## src/rtl/keep_one_in_n_unzip.sv

```systemverilog
// Expands each packed word of four 4-bit I/Q symbol bytes into four {I16,Q16} samples.
// Packet framing is carried through, and AXI-Stream backpressure applies on both sides.
module keep_one_in_n_unzip #(
   parameter int WIDTH       = 32,
   parameter int EXPAND_MODE = 0
) (
   input  logic             clk,
   input  logic             reset,
   input  logic [WIDTH-1:0] i_tdata,
   input  logic             i_tlast,
   input  logic             i_tvalid,
   output logic             i_tready,
   output logic [WIDTH-1:0] o_tdata,
   output logic             o_tlast,
   output logic             o_tvalid,
   input  logic             o_tready
);

   logic             full_r;
   logic [1:0]       slot_r;
   logic [WIDTH-1:0] word_r;
   logic             last_r;

   logic             full_s;
   logic [1:0]       slot_s;
   logic [WIDTH-1:0] word_s;
   logic             last_s;
   logic             accept_s;
   logic             fire_s;

   function automatic logic [15:0] widen(input logic [3:0] nib);
      if (EXPAND_MODE == 1) begin
         widen = {{12{nib[3]}}, nib};
      end else begin
         widen = {nib, 12'h000};
      end
   endfunction

   // The slot order matches the packer: 0=[31:24], 1=[7:0], 2=[15:8], 3=[23:16].
   function automatic logic [7:0] pick(input logic [WIDTH-1:0] w, input logic [1:0] s);
      case (s)
         2'd0:    pick = w[31:24];
         2'd1:    pick = w[7:0];
         2'd2:    pick = w[15:8];
         2'd3:    pick = w[23:16];
         default: pick = 8'h00;
      endcase
   endfunction

   function automatic logic [WIDTH-1:0] expand(input logic [7:0] b);
      expand = {widen(b[7:4]), widen(b[3:0])};
   endfunction

   assign i_tready = ~full_r | (o_tready & (slot_r == 2'd3));
   assign accept_s = i_tvalid & i_tready;
   assign fire_s   = full_r & o_tready;

   // Next-state selection. An accept while full can only coincide with the slot-3 handshake.
   always_comb begin
      full_s = full_r;
      slot_s = slot_r;
      word_s = word_r;
      last_s = last_r;
      if (accept_s) begin
         word_s = i_tdata;
         last_s = i_tlast;
         slot_s = 2'd0;
         full_s = 1'b1;
      end else if (fire_s) begin
         if (slot_r == 2'd3) begin
            full_s = 1'b0;
            slot_s = 2'd0;
         end else begin
            slot_s = slot_r + 2'd1;
         end
      end else begin
         full_s = full_r;
      end
   end

   // State and output registers. The outputs are precomputed from the next state, so they stay registered.
   always_ff @(posedge clk) begin
      if (reset) begin
         full_r   <= 1'b0;
         slot_r   <= 2'd0;
         word_r   <= '0;
         last_r   <= 1'b0;
         o_tvalid <= 1'b0;
         o_tlast  <= 1'b0;
         o_tdata  <= '0;
      end else begin
         full_r   <= full_s;
         slot_r   <= slot_s;
         word_r   <= word_s;
         last_r   <= last_s;
         o_tvalid <= full_s;
         o_tlast  <= full_s & last_s & (slot_s == 2'd3);
         o_tdata  <= expand(pick(word_s, slot_s));
      end
   end

endmodule

```

## config.mk

```make
export PLATFORM = asap7
export DESIGN_NAME = keep_one_in_n_unzip
export DESIGN_NICKNAME = d
export VERILOG_FILES = /design/src/rtl/keep_one_in_n_unzip.sv
export SDC_FILE = /design/constraint.sdc
export NUM_CORES = 1
export LEC_CHECK = 0
export ABC_AREA = 1
export BUFFER_PORTS_ARGS = -buffer_cell BUFx2_ASAP7_75t_R
export CORE_UTILIZATION = 35
export CORNER = WC
export CTS_CLUSTER_DIAMETER = 50
export DETAILED_ROUTE_END_ITERATION = 8
export PLACE_DENSITY = 0.62
export SLEW_MARGIN = 20
export SYNTH_ARGS = -nofsm -noshare
export SYNTH_HDL_FRONTEND = slang
export SYNTH_SLANG_ARGS = --single-unit
```

## constraint.sdc

```tcl
# times in ps, capacitances in fF
create_clock -name clk -period 420 [get_ports clk]
set_input_delay 42 -clock clk [delete_from_list [all_inputs] [get_ports clk]]
set_output_delay 42 -clock clk [all_outputs]
set_load 0.5 [all_outputs]
```

==> results.py <==
metrics = {
    "clock_network": {
        "clk_latency_ps": 84,
        "cts_tree": "built",
        "h-tree-depth": 2,
        "clk_pin_slew_ps": 63,
        "cts_root_buf": "BUFx2",
        "cts.path.max_buffers": 2,
        "cts.sinks": 45,
        "cts_made_buffers": 5,
    },
    "synthesis": {
        "syn_area_per_cell_sq_um": 0.1262,
        "synthAdderAreaFrac_pct": 0,
        "synth-simple-area-share_pct": 23.76,
        "synth_top_cells_by_area": "DFFHQNx1 (37%), OAI21x1 (22%), NOR2x1 (20%)",
        "ys_seq_area_share_pct": 37.13,
        "synthXorXnorAreaFrac_pct": 1.815,
        "yosys_warnings": 1,
        "synth_seq_cells": 45,
        "yosysUniqueCellTypes": 19,
        "yosys.area.top_type": "DFFHQNx1",
        "synth_common_cells": "NOR2x1 (82), OAI21x1 (66), DFFHQNx1 (45)",
        "syn_inst": 280,
        "synth_compound_area_share_pct": 26.28,
        "synth_top_area_share_pct": 37.13,
        "synth_ff_type": "DFFHQNx1",
        "synth_most_common_cell": "NOR2x1",
        "async_flop_share_pct": 0,
        "syn_area_sq_um": 35.34,
        "synth_comb_area_leader": "compound AO/OA/AOI/OAI gates",
    },
    "grt": {
        "grt_max_degree": 33,
        "grt_first_pass_wirelength_mm": 1.125,
        "grt_usage_pct": 5.940,
        "grt_pass1_vias": 2490,
        "grt-ovfl-total": 0,
    },
    "route": {
        "drt_wl_total_um": 688,
        "drt-vias-per-instance": 5.483,
        "drt-pass1-iter-count": 2,
        "wl_per_cell_um": 1.519,
        "drcViolationCount": 0,
        "vias": 2484,
        "antenna_left": 0,
        "drtIter0Drc": 42,
    },
    "placed_design": {
        "dp_hpwl_um": 535,
        "portBuffers": 47,
        "place_area_sq_um": 40.27,
        "dpl.cell_count": 395,
        "gp_congestion": 0.5068,
    },
    "critical_path": {
        "reg2reg_to": "o_tdata[15]",
        "r2r_cells": 9,
        "rr_startpoint": "slot_r[0]",
        "ff2ff_setup_slack_ps": 10,
        "cp_max_fo": 8,
        "cp_data_required_time_ps": 481,
        "cp-start-kind": "flop",
        "end_kind": "flop",
        "arrival_ps": 471,
        "critical_path_class": "flop to flop",
    },
    "cells_and_area": {
        "syn_to_final_growth_pct": 26.61,
        "fill_cells": 540,
        "n_antenna_cell": 0,
        "instances_no_fill": 453,
        "final_area_sq_um": 44.75,
        "layout-drive-gt1-share_pct": 34.12,
        "finalNetCount": 417,
    },
    "die": {
        "die_y_um": 12.05,
        "start_util_pct": 36.40,
        "rows": 36,
        "die_area_sq_um": 145.2,
        "io_pins": 72,
        "die_w_um": 12.05,
        "core_area_sq_um": 97.10,
    },
    "timing": {
        "setup_viol": 0,
        "final.setup_skew_ps": 7.151,
        "slew_viol_final": 0,
        "holdWs_ps": 9.620,
        "period_minus_slack_ps": 409.8,
        "timing.fmax_mhz": 2440,
        "fin_crit_sh_pct": 97.57,
        "hold_viol": 0,
        "relSlewSlack_pct": 33.55,
        "tns_ps": 0,
        "rsz0062_at_grt": "yes",
        "worst_pin_slew_ps": 212.6,
    },
    "hold_path": {
        "whs_path_depth": 4,
        "hold_start": "i_tdata[13]",
        "hp-class": "primary input to flop",
        "worstHoldEndpoint": "word_r[13]",
    },
    "power": {
        "ir_worst_vdd_mv": 1.344,
        "p_leak_nw": 473.5,
        "powerDensity_mw_per_mm2": 4985,
    },
    "run": {
        "maxCapViolCount": 0,
    },
    "run_status": {
        "status": "finished clean",
    },
}
layer usage:
layer / routed length (um) / global-route usage, %
M7: 0 / 0
M6: 0 / 0
M5: 38 / 2.722
M4: 54 / 2.091
M3: 325 / 11.69
M2: 270 / 12.54
worst max-delay path, stage by stage, from the launching register on:
cell	delay [ps]
DFFHQNx1	118
NOR2x1	28
AOI21x1	35
BUFx6f	43
BUFx3	38
OAI21x1	23
OAI21x1	31
NOR2x1	30
NOR2x1	21
AOI21x1	19
repair_timing:
action                     CTS  global route
hold buffers                34             0
gates resized for setup      1             5
setup endpoints to repair    1             8
pin swaps                    1             4
hold endpoints to repair    35             0
setup buffers                4            13
where the power goes:
group / switching (mW) / total (mW) / internal (mW)
logic: 0.0351 / 0.0624 / 0.0270
registers: 0.00372 / 0.113 / 0.109
clock network: 0.0319 / 0.0475 / 0.0156
total: 0.0707 / 0.223 / 0.152
flip-flops by register name, indices dropped and copies added, names as in the netlist:
signal	cells
o_tdata	8
full_r	1
o_tlast	1
word_r	32
last_r	1
slot_r	2
cell type report:
class                      instances  area (sq um)  share of cell area (%)
sequential                        45         13.12                   29.33
clock inverter                     1       0.07290                  0.1629
timing repair buffer             111         8.602                   19.22
tap                               72         2.100                   4.692
multi-input combinational        176         18.46                   41.25
tie                               24         1.050                   2.346
inverter                          17        0.7873                   1.760
clock buffer                       7        0.5540                   1.238
worst max-delay path by stage:
stage / start / to / slack (ps) / depth (start not counted)
6_report: slot_r[0] / o_tdata[15] / 10 / 9
5_1_grt: slot_r[0] / o_tdata[15] / -4 / 9
4_1_cts: slot_r[0] / i_tready / -0.3 / 5
3_5_place_dp: slot_r[1] / o_tdata[31] / 16 / 7
3_3_place_gp: slot_r[1] / o_tdata[14] / 18 / 7
2_1_floorplan: slot_r[0] / o_tdata[12] / 23 / 9
stage by stage:
step	total power, mW	util (%)	worst slack, ps
global placement	0.1725	41.47	18.09
finish	0.2231	46.08	10.22
detailed placement	0.1729	41.47	15.84
global route	0.2312	46.08	-3.823
CTS	0.2218	45.14	-0.2815
floorplan	0.1619	-	23.22
cells in the final DEF, fill, tap and decap left out, drive strengths merged:
cell type and count:
AND2 1, BUF 118, AND3 3, TIELO 24
XNOR2 2, OA21 1, OAI21 66, AO21 1
NOR2 83, AOI21 12, NOR3 1, NAND2 1
NAND3 3, XOR2 2, DFFHQN 45, INV 18
cell families after synthesis:
logic type | after synthesis
AO/OA/AOI/OAI | 80
XOR/XNOR | 4
buffers and inverters | 58
flip-flops | 45
other | 1
AND/OR/NAND/NOR | 92
(Power assumes the default switching activity.)
